$ cat config.mk
export PLATFORM = ihp-sg13g2
export DESIGN_NAME = blur_sched
export DESIGN_NICKNAME = d
export VERILOG_FILES = /design/src/rtl/blur_pkg.sv /design/src/rtl/blur_sched_ptr.sv /design/src/rtl/blur_sched.sv
export SDC_FILE = /design/constraint.sdc
export NUM_CORES = 1
export LEC_CHECK = 0
export ABC_AREA = 1
export BUFFER_PORTS_ARGS = -buffer_cell sg13g2_buf_4
export CAP_MARGIN = 10
export CELL_PAD_IN_SITES_DETAIL_PLACEMENT = 2
export CELL_PAD_IN_SITES_GLOBAL_PLACEMENT = 2
export CORE_UTILIZATION = 28
export DETAILED_ROUTE_END_ITERATION = 7
export PLACE_DENSITY_LB_ADDON = 0.1
export SLEW_MARGIN = 10
export SYNTH_ARGS = -nofsm -noshare
export SYNTH_HDL_FRONTEND = slang
export SYNTH_SLANG_ARGS = --single-unit
$ cat constraint.sdc
create_clock -name clk -period 1.24 [get_ports clk]
set_clock_uncertainty 0.1 [all_clocks]
set_input_delay 0.248 -clock clk [delete_from_list [all_inputs] [get_ports clk]]
set_output_delay 0.248 -clock clk [all_outputs]
set_load 0.03 [all_outputs]
$ cat src/rtl/blur_pkg.sv
// Types and constants shared by the blur scheduler, the blur datapath and the HSV conversion.
package blur_pkg;

  typedef enum logic [1:0] {
    RUN   = 2'd0,
    PEND  = 2'd1,
    FLUSH = 2'd2
  } state_t;

  localparam int SEL_W        = 4;
  localparam int CNT_W        = 13;
  localparam int H_ACTIVE_DEF = 640;
  localparam int V_ACTIVE_DEF = 480;

endpackage

$ cat src/rtl/blur_sched_ptr.sv
// Line/frame-end detector: flags the last active pixel of a line and of a frame.
module blur_sched_ptr
  import blur_pkg::*;
#(
  parameter int H_ACTIVE = H_ACTIVE_DEF,
  parameter int V_ACTIVE = V_ACTIVE_DEF
) (
  input  logic             pix_valid,
  input  logic [CNT_W-1:0] x_count,
  input  logic [CNT_W-1:0] y_count,
  output logic             line_end,
  output logic             frame_end
);

  localparam logic [CNT_W-1:0] X_LAST = CNT_W'(H_ACTIVE - 1);
  localparam logic [CNT_W-1:0] Y_LAST = CNT_W'(V_ACTIVE - 1);

  assign line_end  = pix_valid && (x_count == X_LAST);
  assign frame_end = line_end && (y_count == Y_LAST);

endmodule

$ cat src/rtl/blur_sched.sv
// Frame-synchronous filter-select scheduler: applies requested filter codes only at frame
// boundaries and holds the downstream mux in bypass while the blur line buffers refill.
module blur_sched
  import blur_pkg::*;
#(
  parameter int H_ACTIVE    = H_ACTIVE_DEF,
  parameter int V_ACTIVE    = V_ACTIVE_DEF,
  parameter int FLUSH_LINES = 2,
  parameter int MAX_SEL     = 9,
  parameter int DEFAULT_SEL = 0
) (
  input  logic             clk,
  input  logic             rst,
  input  logic             pix_valid,
  input  logic [CNT_W-1:0] x_count,
  input  logic [CNT_W-1:0] y_count,
  input  logic             req_stb,
  input  logic [SEL_W-1:0] req_sel,
  output logic [SEL_W-1:0] filt_sel,
  output logic             bypass,
  output logic             busy,
  output logic             applied,
  output logic             req_err
);

  localparam logic [3:0]       FLUSH_LAST = (FLUSH_LINES == 0) ? 4'd0 : 4'(FLUSH_LINES - 1);
  localparam logic [SEL_W-1:0] SEL_MAX    = SEL_W'(MAX_SEL);
  localparam logic [SEL_W-1:0] SEL_RST    = SEL_W'(DEFAULT_SEL);

  state_t           state_reg;
  logic [SEL_W-1:0] pend_sel_reg;
  logic             pend_flag_reg;
  logic [3:0]       cnt_reg;

  logic             line_end;
  logic             frame_end;
  logic             legal;
  logic             accept_run;
  logic             apply_go;
  logic [SEL_W-1:0] eff_sel;

  blur_sched_ptr #(
    .H_ACTIVE (H_ACTIVE),
    .V_ACTIVE (V_ACTIVE)
  ) u_ptr (
    .pix_valid (pix_valid),
    .x_count   (x_count),
    .y_count   (y_count),
    .line_end  (line_end),
    .frame_end (frame_end)
  );

  // A differing request landing on the frame-end beat while idle applies straight away.
  always_comb begin
    legal      = req_stb && (req_sel <= SEL_MAX);
    eff_sel    = legal ? req_sel : pend_sel_reg;
    accept_run = (state_reg == RUN) && legal && (req_sel != filt_sel);
    apply_go   = frame_end && ((state_reg == PEND) || accept_run);
  end

  always_ff @(posedge clk or negedge rst) begin
    if (!rst) begin
      state_reg     <= RUN;
      pend_sel_reg  <= SEL_RST;
      pend_flag_reg <= 1'b0;
      cnt_reg       <= 4'd0;
      filt_sel      <= SEL_RST;
      bypass        <= 1'b0;
      busy          <= 1'b0;
      applied       <= 1'b0;
      req_err       <= 1'b0;
    end else begin
      applied <= 1'b0;
      req_err <= req_stb && !legal;
      if (legal) pend_sel_reg <= req_sel;

      if (apply_go) begin
        pend_flag_reg <= 1'b0;
        if (eff_sel != filt_sel) begin
          filt_sel <= eff_sel;
          applied  <= 1'b1;
          if (FLUSH_LINES > 0) begin
            bypass    <= 1'b1;
            cnt_reg   <= 4'd0;
            state_reg <= FLUSH;
            busy      <= 1'b1;
          end else begin
            state_reg <= RUN;
            busy      <= 1'b0;
          end
        end else begin
          state_reg <= RUN;
          busy      <= 1'b0;
        end
      end else begin
        case (state_reg)
          RUN: begin
            if (accept_run) begin
              pend_flag_reg <= 1'b1;
              state_reg     <= PEND;
              busy          <= 1'b1;
            end
          end
          PEND: begin
            if (legal) pend_flag_reg <= 1'b1;
          end
          FLUSH: begin
            if (legal) pend_flag_reg <= 1'b1;
            // frame_end here only counts as a line end; filt_sel is frozen mid-flush.
            if (line_end) begin
              if (cnt_reg == FLUSH_LAST) begin
                bypass <= 1'b0;
                if (pend_flag_reg || legal) begin
                  state_reg <= PEND;
                  busy      <= 1'b1;
                end else begin
                  state_reg <= RUN;
                  busy      <= 1'b0;
                end
              end else begin
                cnt_reg <= cnt_reg + 4'd1;
              end
            end
          end
          default: begin
            state_reg <= RUN;
            busy      <= 1'b0;
          end
        endcase
      end
    end
  end

endmodule

# After elaboration in Yosys (flattened, before gate mapping)
# Index checks and enable logic that the tools add are counted.
[word_totals] wordCells=75 input_bits=34 ff_bits=19 output_inout_bits=8
[op_classes] n_eq_ne=14 n_mux=29 reduce_logical=21 magnitude_cmp=1 addsub=1
[ops] operator="2-to-1 mux 4 bit" n=6
[ops] operator="2-to-1 mux 1 bit" n=15
[ops] operator="== test 13 x 10 -> 1 bit (second input constant)" n=1
[ops] operator="== test 13 x 9 -> 1 bit (second input constant)" n=1
[ops] operator="AND reduction 4 bit" n=3
[ops] operator="2-to-1 mux 2 bit" n=5
[ops] operator="!= test 4 bit" n=2
[ops] operator="logical AND 1 bit" n=7
[ops] operator="!= test 3 bit (second input constant)" n=2
[ops] operator="one-hot mux 2 bit (3 select lines)" n=1
[ops] operator="nonzero test 2 bit" n=3
[ops] operator="adder 4 x 1 -> 4 bit (second input constant)" n=1
[ops] operator="== test 4 x 1 -> 1 bit (second input constant)" n=1
[ops] operator="less-or-equal comparator 4 bit (second input constant)" n=1
[ops] operator="!= test 2 bit (second input constant)" n=2
[ops] operator="!= test 3 x 1 -> 1 bit (second input constant)" n=1
[ops] operator="!= test 3 x 2 -> 1 bit (second input constant)" n=1
[ops] operator="one-hot mux 1 bit (3 select lines)" n=1
[ops] operator="AND reduction 3 bit" n=1
[ops] operator="nonzero test 3 bit" n=1
[ops] operator="== test 2 x 1 -> 1 bit (second input constant)" n=1
[ops] operator="== test 2 bit (second input constant)" n=1
[ops] operator="logical NOT 2 bit" n=1
[ops] operator="logical OR 1 bit" n=2
[ops] operator="5 further kinds" n=5

# Logic depth before layout (Yosys ltp)
# Gate-level depths: netlist of run 1.
[depth] word_depth=8 depth_mapped=15 mapped_depth_nobuf=15

# By module
# From an unflattened synthesis of run 1, not the netlist that was laid out.
[unflattened] hier_cells=164 area_unflattened_um2=2253.5
[modules_own_cells] mod="blur_sched" instances=1 area_each_um2=1936.0 cells_each=130 seq_area_each_um2=930.8
[modules_own_cells] mod="blur_sched_ptr" instances=1 area_each_um2=317.5 cells_each=34 seq_area_each_um2=0.0

# Least setup slack after synthesis of run 1
# No wires, ideal clock.
[synth_timing] path_kind="input port to flip-flop" from="input x_count[11]" to="register bypass" path_buffers=0 path_stages=10 path_slack_ps=-24 t_required_ps=1020 t_arrival_ps=1043 setup_time_ps=120 path_cell_list="nor2_2 > nand4_1 > nor2_2 > nand2_2 > nor2_2 > nand2_2 > a21oi_2 > nand3_1 > nand2_1 > nand2b_1"
[synth_via] elab_chain_cells=6 word_cells_on_any_way=10 classes_between="2 x eq/ne; 1 x mux; 7 x reduce/logical"
[synth_rtl] element="start: declaration" line="blur_sched.sv:15" source="input logic [CNT_W-1:0] x_count,"
[synth_rtl] element="== test 13 x 10 -> 1 bit *" line="blur_sched_ptr.sv:18" source="assign line_end = pix_valid && (x_count == X_LAST);"
[synth_rtl] element="logical AND 1 bit *" line="blur_sched_ptr.sv:18"
[synth_rtl] element="logical AND 1 bit" line="blur_sched_ptr.sv:19" source="assign frame_end = line_end && (y_count == Y_LAST);"
[synth_rtl] element="logical AND 1 bit" line="blur_sched.sv:58" source="apply_go = frame_end && ((state_reg == PEND) || accept_run);"
[synth_rtl] element="!= test 2 x 1 -> 1 bit (no source line) / nonzero test 2 bit (equally long branches)"
[synth_rtl] element="AND reduction 4 bit (no source line)"
[synth_rtl] element="end signal: assignment" line="blur_sched.sv:68" source="bypass <= 1'b0;"
[synth_rtl] element="end signal: assignment" line="blur_sched.sv:83" source="bypass <= 1'b1;"
[synth_rtl] element="end signal: assignment" line="blur_sched.sv:112" source="bypass <= 1'b0;"
[synth_rtl] element="end: declaration" line="blur_sched.sv:20" source="output logic bypass,"
# Mark *: on every way between the ends. The rest lies on a longest branch, timed or not.
# A chain may end at the register's enable or synchronous reset.

# Worst setup path in the final report of run 1
[layout_timing] from="input req_sel[1]" to="register cnt_reg[3]"
[layout_via] elab_chain_cells=8 word_cells_on_any_way=15 classes_between="1 x order compare; 4 x eq/ne; 2 x mux; 8 x reduce/logical"
[layout_rtl] element="start: declaration" line="blur_sched.sv:18" source="input logic [SEL_W-1:0] req_sel,"
[layout_rtl] element="parallel branches: the longest is 8 deep, another holds less-or-equal comparator 4 bit"
[layout_rtl] element="end signal: assignment" line="blur_sched.sv:121" source="cnt_reg <= cnt_reg + 4'd1;"
[layout_rtl] element="end: declaration" line="blur_sched.sv:33" source="logic [3:0] cnt_reg;"
# Several ways; the timed one is not identified.

==> flow_summary_export.csv, run 1 <==
group,metric,value,unit
grt,overflow,0,
floorplanning,ios,42,
worst_setup_path,critPathMostFrequentCell,"nand2_2",
grt,grt_use_metal3,8.65,%
power_and_ir_drop,switching_share,21.5,%
final_layout,finalNetCount,315,
power_and_ir_drop,cellPowerDensity,416,nW/um^2
timing,fanout_violations,0,
outcome,status,"finished, violations left",
detailed_routing,drt_first_iter_violations,57,
floorplanning,die_w,125,um
power_and_ir_drop,seq_power_share,58.7,%
floorplanning,start_util,29.1,%
detailed_routing,drt-metal2-wl,4.63,mm
clock_network,postCtsHoldBufs,0,
clock_network,clockBufferDepth,2,
clock_network,clock-sinks,19,
worst_setup_path,crit_type,"primary input to flop",
logic_synthesis,netlist_area,2270,um^2
final_layout,fillers,547,
logic_synthesis,syn_area_per_cell,12.9,um^2
detailed_routing,wl_metal4,53,um
clock_network,worstSkewPairLatency,0.19,ns
worst_setup_path,cp-start-kind,"primary input",
worst_setup_path,critPathRequiredTime,1.21,ns
worst_setup_path,critical_path.top_delay_family,"simple AND/OR/NAND/NOR gates",
logic_synthesis,syn_nets,210,
power_and_ir_drop,intPower,1.18,mW
final_layout,layout-drive-gt1-share,40.4,%
grt,grt_use_total,6.33,%
floorplanning,die_h,125,um
timing,slew_headroom,91.0,%
timing,maxSlewViolCount,0,
grt,grt.busiest_layer,"Metal2",
logic_synthesis,yosysWarningCount,1,
logic_synthesis,synth.top_cell.area_share,41.0,%
grt,grt_pass1_vias,1568,
placed_design,dp_cells,256,
worst_setup_path,critPathMaxFanout,6,
logic_synthesis,yosys-top-cells-area,"dfrbpq_1 41%, nand2_1 14%, nand3_1 6.4%",
detailed_routing,wl_per_cell,26.1,um
floorplanning,coreArea,7800,um^2
timing,worstMarginPinSlew,0.227,ns
power_and_ir_drop,combPwrFrac,21.4,%
grt,metal2_usage,17.9,%
final_layout,multi_input_area,1310,um^2
power_and_ir_drop,p_leak,278,nW
logic_synthesis,synth_ff_type,"dfrbpq_1",
detailed_routing,wirelength,7.30,mm
timing,setup-violations-final,13,
outcome,violations,"negative setup slack",
timing,rsz0062_at_grt,"yes",
logic_synthesis,synth_cell_types,21,
logic_synthesis,synth_top_area_cell,"dfrbpq_1",
grt,antenna_found_initial,0,
grt,metal4_usage,0,%
final_layout,finalInstanceArea,3610,um^2
floorplanning,die_area,15600,um^2
logic_synthesis,syn_inst,176,
worst_setup_path,critical_path.max_stage_delay,0.14,ns
worst_setup_path,slowest_stage,"nor2b_2",
final_layout,stdcell_count,280,
timing,min_period,1.34,ns
power_and_ir_drop,clkPwrFrac,19.9,%
worst_setup_path,path_cells,"buf_16, nor2_2, nor2b_2, nor2b_2, nor2_1, nor3_1, nor2_1, nor2_2, nand2_2, nand2_2, nand2_2, nand2_2, nand2_2, nand2_2",
timing,fin_ws,-0.0996,ns
timing,fin_crit_sh,108,%
detailed_routing,wl_metal3,2.62,mm
clock_network,htreeDepth,2,
placed_design,dpl_cell_area,3150,um^2
detailed_routing,routed-via-count,1467,
detailed_routing,drtAntennaViolNets,0,
final_layout,area_delta_synth_final,58.8,%
logic_synthesis,ys_seq_area_share,41.0,%
timing,finalSetupTns,-0.840,ns
power_and_ir_drop,vdd_drop_max,0.00468,V
floorplanning,taps,0,
placed_design,dp_hpwl,5.61,mm
clock_network,cts_tree,"built",
clock_network,numCtsBuffers,5,
clock_network,root_buffer,"buf_4",
power_and_ir_drop,finalPower,1.50,mW
placed_design,routabilityCongestion,0.456,
timing,fmax,746,MHz
worst_setup_path,end_kind,"flop",
grt,grt_pass1_wl,10.7,mm
detailed_routing,drc,0,
final_layout,fin_util,46.2,%
hold_path,min-delay-path-class,"primary input to asynchronous set/reset pin",
run,drv_cap,0,
floorplanning,rows,23,
logic_synthesis,synthTopCellsByCount,"44 x nand2_1, 21 x inv_1, 19 x dfrbpq_1, 16 x nand3_1, 15 x nor2_1",
final_layout,regArea,938,um^2
power_and_ir_drop,switching_power,0.322,mW
detailed_routing,dr.pass1.iters,4,
worst_setup_path,crit_arrival,1.31,ns
grt,grt_max_degree,9,
logic_synthesis,ys_ff_latch,19,
placed_design,port_buffers,41,
clock_network,clk_pin_slew,0.04,ns
worst_setup_path,crit_buf_inv,1,
logic_synthesis,yosysMostFrequentCell,"nand2_1",
timing,finalHoldViolCount,0,
detailed_routing,vias_per_cell,5.24,
final_layout,antenna_cells,0,
## through the flow
| stage | setup slack, ns | hold slack (ns) |
|---|---|---|
| after floorplan | -0.0224 | 0.159 |
| after global placement | -0.217 | 0.179 |
| after detailed placement | -0.309 | 0.191 |
| after CTS | -0.0625 | 0.164 |
| after global routing | -0.180 | 0.155 |
| final | -0.0996 | 0.165 |
## cells by family after synthesis
group / count (synthesis) / synth area share, %
muxes: 1 / 0.799
DFF: 19 / 41.0
xor gates and xnor gates: 4 / 2.56
and+or+nand+nor: 118 / 45.1
buffers and inverters: 23 / 5.67
AOI/OAI and AO/OA: 11 / 4.87
## per-layer routing
metal / part of all wire [%] / vias up
Metal5: 0 / -
Metal4: 0.73 / 0
Metal3: 36 / 8
Metal1: - / 786
Metal2: 63 / 673
## cells in the final DEF (no fill, tap or decap), drive strengths merged
cell type	synthesis	final
a21oi	5	5
buf	0	103
dfrbpq	19	19
inv	23	24
mux2	1	1
nand2	57	57
nand2b	3	3
nand3	16	16
nand3b	2	2
nand4	3	3
nor2	22	22
nor2b	7	7
nor3	7	7
nor4	1	1
o21ai	6	6
xnor2	2	2
xor2	2	2
## power by group through the flow
stage	logic (mW)	clock network (mW)	registers, mW
final	0.321	0.298	0.881
after global routing	0.351	0.334	0.883
after CTS	0.304	0.303	0.880
after detailed placement	0.275	0	0.889
after global placement	0.263	0	0.885
after floorplan	0.108	0	0.896
## final timing paths
path	startpoint	endpoint	slack, ns	cells after the start
setup / recovery	req_sel[1]	cnt_reg[3]$_DFFE_PN0P_	-0.1	14
setup reg to reg	filt_sel[0]$_DFFE_PN0P_	cnt_reg[3]$_DFFE_PN0P_	-0.02	8
max in group asynchronous	rst	filt_sel[3]$_DFFE_PN0P_	0.63	2
min in group clk	busy$_DFFE_PN0P_	busy$_DFFE_PN0P_	0.21	2
hold / removal	rst	cnt_reg[0]$_DFFE_PN0P_	0.16	1
hold reg to reg	busy$_DFFE_PN0P_	busy$_DFFE_PN0P_	0.21	2
## final cells by class
class	instances	area share [%]
clock inverter	1	0.151
inverter	23	4.33
multi-input combinational	134	36.3
timing repair buffer	98	31.2
clock buffer	5	2.01
sequential	19	26.0
## timing repair
action | 4_1_cts | 5_1_grt
resized for setup | 29 | 18
setup endpoints to repair | 10 | 13
setup buffers | 10 | 8
pin swaps | 12 | 19
(Power assumes the default switching activity.)
==> inputs of run 2 (changes only) <==
Settings changed: SETUP_SLACK_MARGIN set to 0.5, TNS_END_PERCENT set to 100.
==> run 2 against run 1 <==
  * The run still ends with negative setup slack unresolved
  * Cell area up 13%
  * Via count increased by 9.2%
  * Power increased by 6.5%
  * Global-route usage up 0.56 points
  * First-iteration DRC count is 18% higher
  * Clock power rose by 3%
  * Highest routed layer unchanged
==> flow_summary_export.csv, run 2 (synthesis gave the netlist of run 1 again) <==
group,metric,value,unit
grt,overflow,0,
clock_network,numCtsBuffers,5,
floorplanning,coreArea,7800,um^2
worst_setup_path,r2r_slack,-0.10,ns
final_layout,regArea,945,um^2
worst_setup_path,critPathRequiredTime,1.21,ns
worst_setup_path,worstReg2RegStart,"filt_sel[1]$_DFFE_PN0P_",
final_layout,antenna_cells,0,
grt,antenna_found_initial,0,
clock_network,clockBufferDepth,2,
power_and_ir_drop,finalPower,1.60,mW
clock_network,cts_tree,"built",
timing,setup-violations-final,14,
detailed_routing,drc,0,
grt,metal2_usage,19.5,%
grt,grt_pass1_vias,1730,
floorplanning,die_area,15600,um^2
detailed_routing,wl_per_cell,28.2,um
detailed_routing,dr.pass1.iters,4,
final_layout,finalNetCount,334,
detailed_routing,drtAntennaViolNets,0,
outcome,status,"finished, violations left",
timing,fin_hold_ws,0.130,ns
worst_setup_path,critPathMaxFanout,4,
power_and_ir_drop,vdd_drop_max,0.00398,V
grt,grt_max_degree,9,
floorplanning,start_util,29.1,%
placed_design,dp_hpwl,5.51,mm
floorplanning,ios,42,
timing,worstMarginPinSlew,0.286,ns
worst_setup_path,reg2regPathDepth,9,
floorplanning,die_h,125,um
floorplanning,rows,23,
worst_setup_path,crit_arrival,1.32,ns
worst_setup_path,timing.rr.end,"state_reg[0]$_DFFE_PN0P_",
timing,finalHoldViolCount,0,
timing,slew_headroom,88.6,%
worst_setup_path,end_kind,"flop",
final_layout,layout-drive-gt1-share,47.8,%
placed_design,routabilityCongestion,0.456,
timing,maxSlewViolCount,0,
hold_path,min-delay-path-class,"primary input to asynchronous set/reset pin",
run,drv_cap,0,
clock_network,root_buffer,"buf_4",
final_layout,mostFrequentLayoutCells,"55 x buf_1, 34 x nand2_2, 34 x buf_4, 23 x nand2_1, 20 x inv_1",
outcome,violations,"negative setup slack",
clock_network,clock-sinks,19,
power_and_ir_drop,p_leak,262,nW
detailed_routing,vias_per_cell,5.36,
detailed_routing,routed-via-count,1602,
final_layout,multi_input_area,1370,um^2
timing,min_period,1.34,ns
timing,fanout_violations,0,
final_layout,fillers,514,
timing,fin_crit_sh,108,%
floorplanning,taps,0,
grt,metal4_usage,0.304,%
grt,grt.busiest_layer,"Metal2",
timing,fmax,745,MHz
worst_setup_path,cp-start-kind,"primary input",
placed_design,port_buffers,41,
clock_network,clk_pin_slew,0.04,ns
timing,fin_ws,-0.103,ns
power_and_ir_drop,cellPowerDensity,392,nW/um^2
worst_setup_path,crit_type,"primary input to flop",
placed_design,place_ws,-0.307,ns
timing,rsz0062_at_grt,"yes",
grt,grt_pass1_wl,11.8,mm
clock_network,htreeDepth,2,
detailed_routing,wirelength,8.42,mm
floorplanning,die_w,125,um
final_layout,layout_commonest_cell,"buf_1",
clock_network,worstSkewPairLatency,0.20,ns
final_layout,area_delta_synth_final,79.4,%
detailed_routing,drt_first_iter_violations,67,
grt,grt_use_total,6.89,%
grt,grt_use_metal3,9.15,%
==> run 2: metal layers <==
layer | routed length [um] | vias up | part of all wire [%]
Metal5 | 0 | - | 0
Metal4 | 262 | 0 | 3.1
Metal3 | 2950 | 32 | 35
Metal2 | 5200 | 747 | 62
Metal1 | - | 823 | -
==> run 2: area by class of cell <==
type | count | area share [%]
multi-input cells | 134 | 33.7
flip-flops and latches | 19 | 23.2
clock inverters | 1 | 0.134
clock buffers | 5 | 1.78
repair buffers | 117 | 38.0
inverters | 23 | 3.25
==> run 2: worst max-delay path by stage <==
stage,start,slack [ns],to
6_report,req_sel[2],-0.10,cnt_reg[3]$_DFFE_PN0P_
4_1_cts,filt_sel[0]$_DFFE_PN0P_,-0.03,cnt_reg[3]$_DFFE_PN0P_
3_3_place_gp,req_sel[2],-0.22,cnt_reg[0]$_DFFE_PN0P_
3_5_place_dp,req_sel[2],-0.31,cnt_reg[2]$_DFFE_PN0P_
5_1_grt,y_count[1],-0.22,cnt_reg[1]$_DFFE_PN0P_
2_1_floorplan,x_count[11],-0.02,bypass$_DFFE_PN0P_
==> run 2: worst max-delay path, stage by stage <==
cell and delay (ns):
buf_16 0.06, nor2_2 0.06, nor2b_2 0.04, nor2b_2 0.10, buf_8 0.10, nor2b_1 0.05, nor3_2 0.11, nor2_2 0.06
nor2_2 0.08, nand2_2 0.07, nand2_2 0.06, nand2_2 0.09, nand2_2 0.08, nand2_1 0.06, nand2_1 0.04
==> run 2: report_power, final <==
part           internal (mW)  switching, mW
clock                  0.151          0.157
combinational          0.217          0.185
sequential             0.864         0.0224
total                   1.23          0.364
==> run 2: timing repair <==
item                       in CTS  in global routing
cloned                          0                  0
setup endpoints to repair      26                 26
pin swaps                      27                 15
hold buffers                    0                  0
setup buffers                  26                  7
resized for setup              47                 38
==> run 2: per-stage QoR <==
step | instance area (um^2) | util (%) | TNS, ns | std cells
floorplan | 2300 | - | -0.0408 | 176
global placement | 3210 | 41.1 | -2.56 | 260
detailed placement | 3210 | 41.1 | -3.24 | 260
CTS | 3840 | 49.2 | -0.196 | 292
global route | 4080 | 52.2 | -2.52 | 299
finish | 4080 | 52.2 | -1.11 | 299
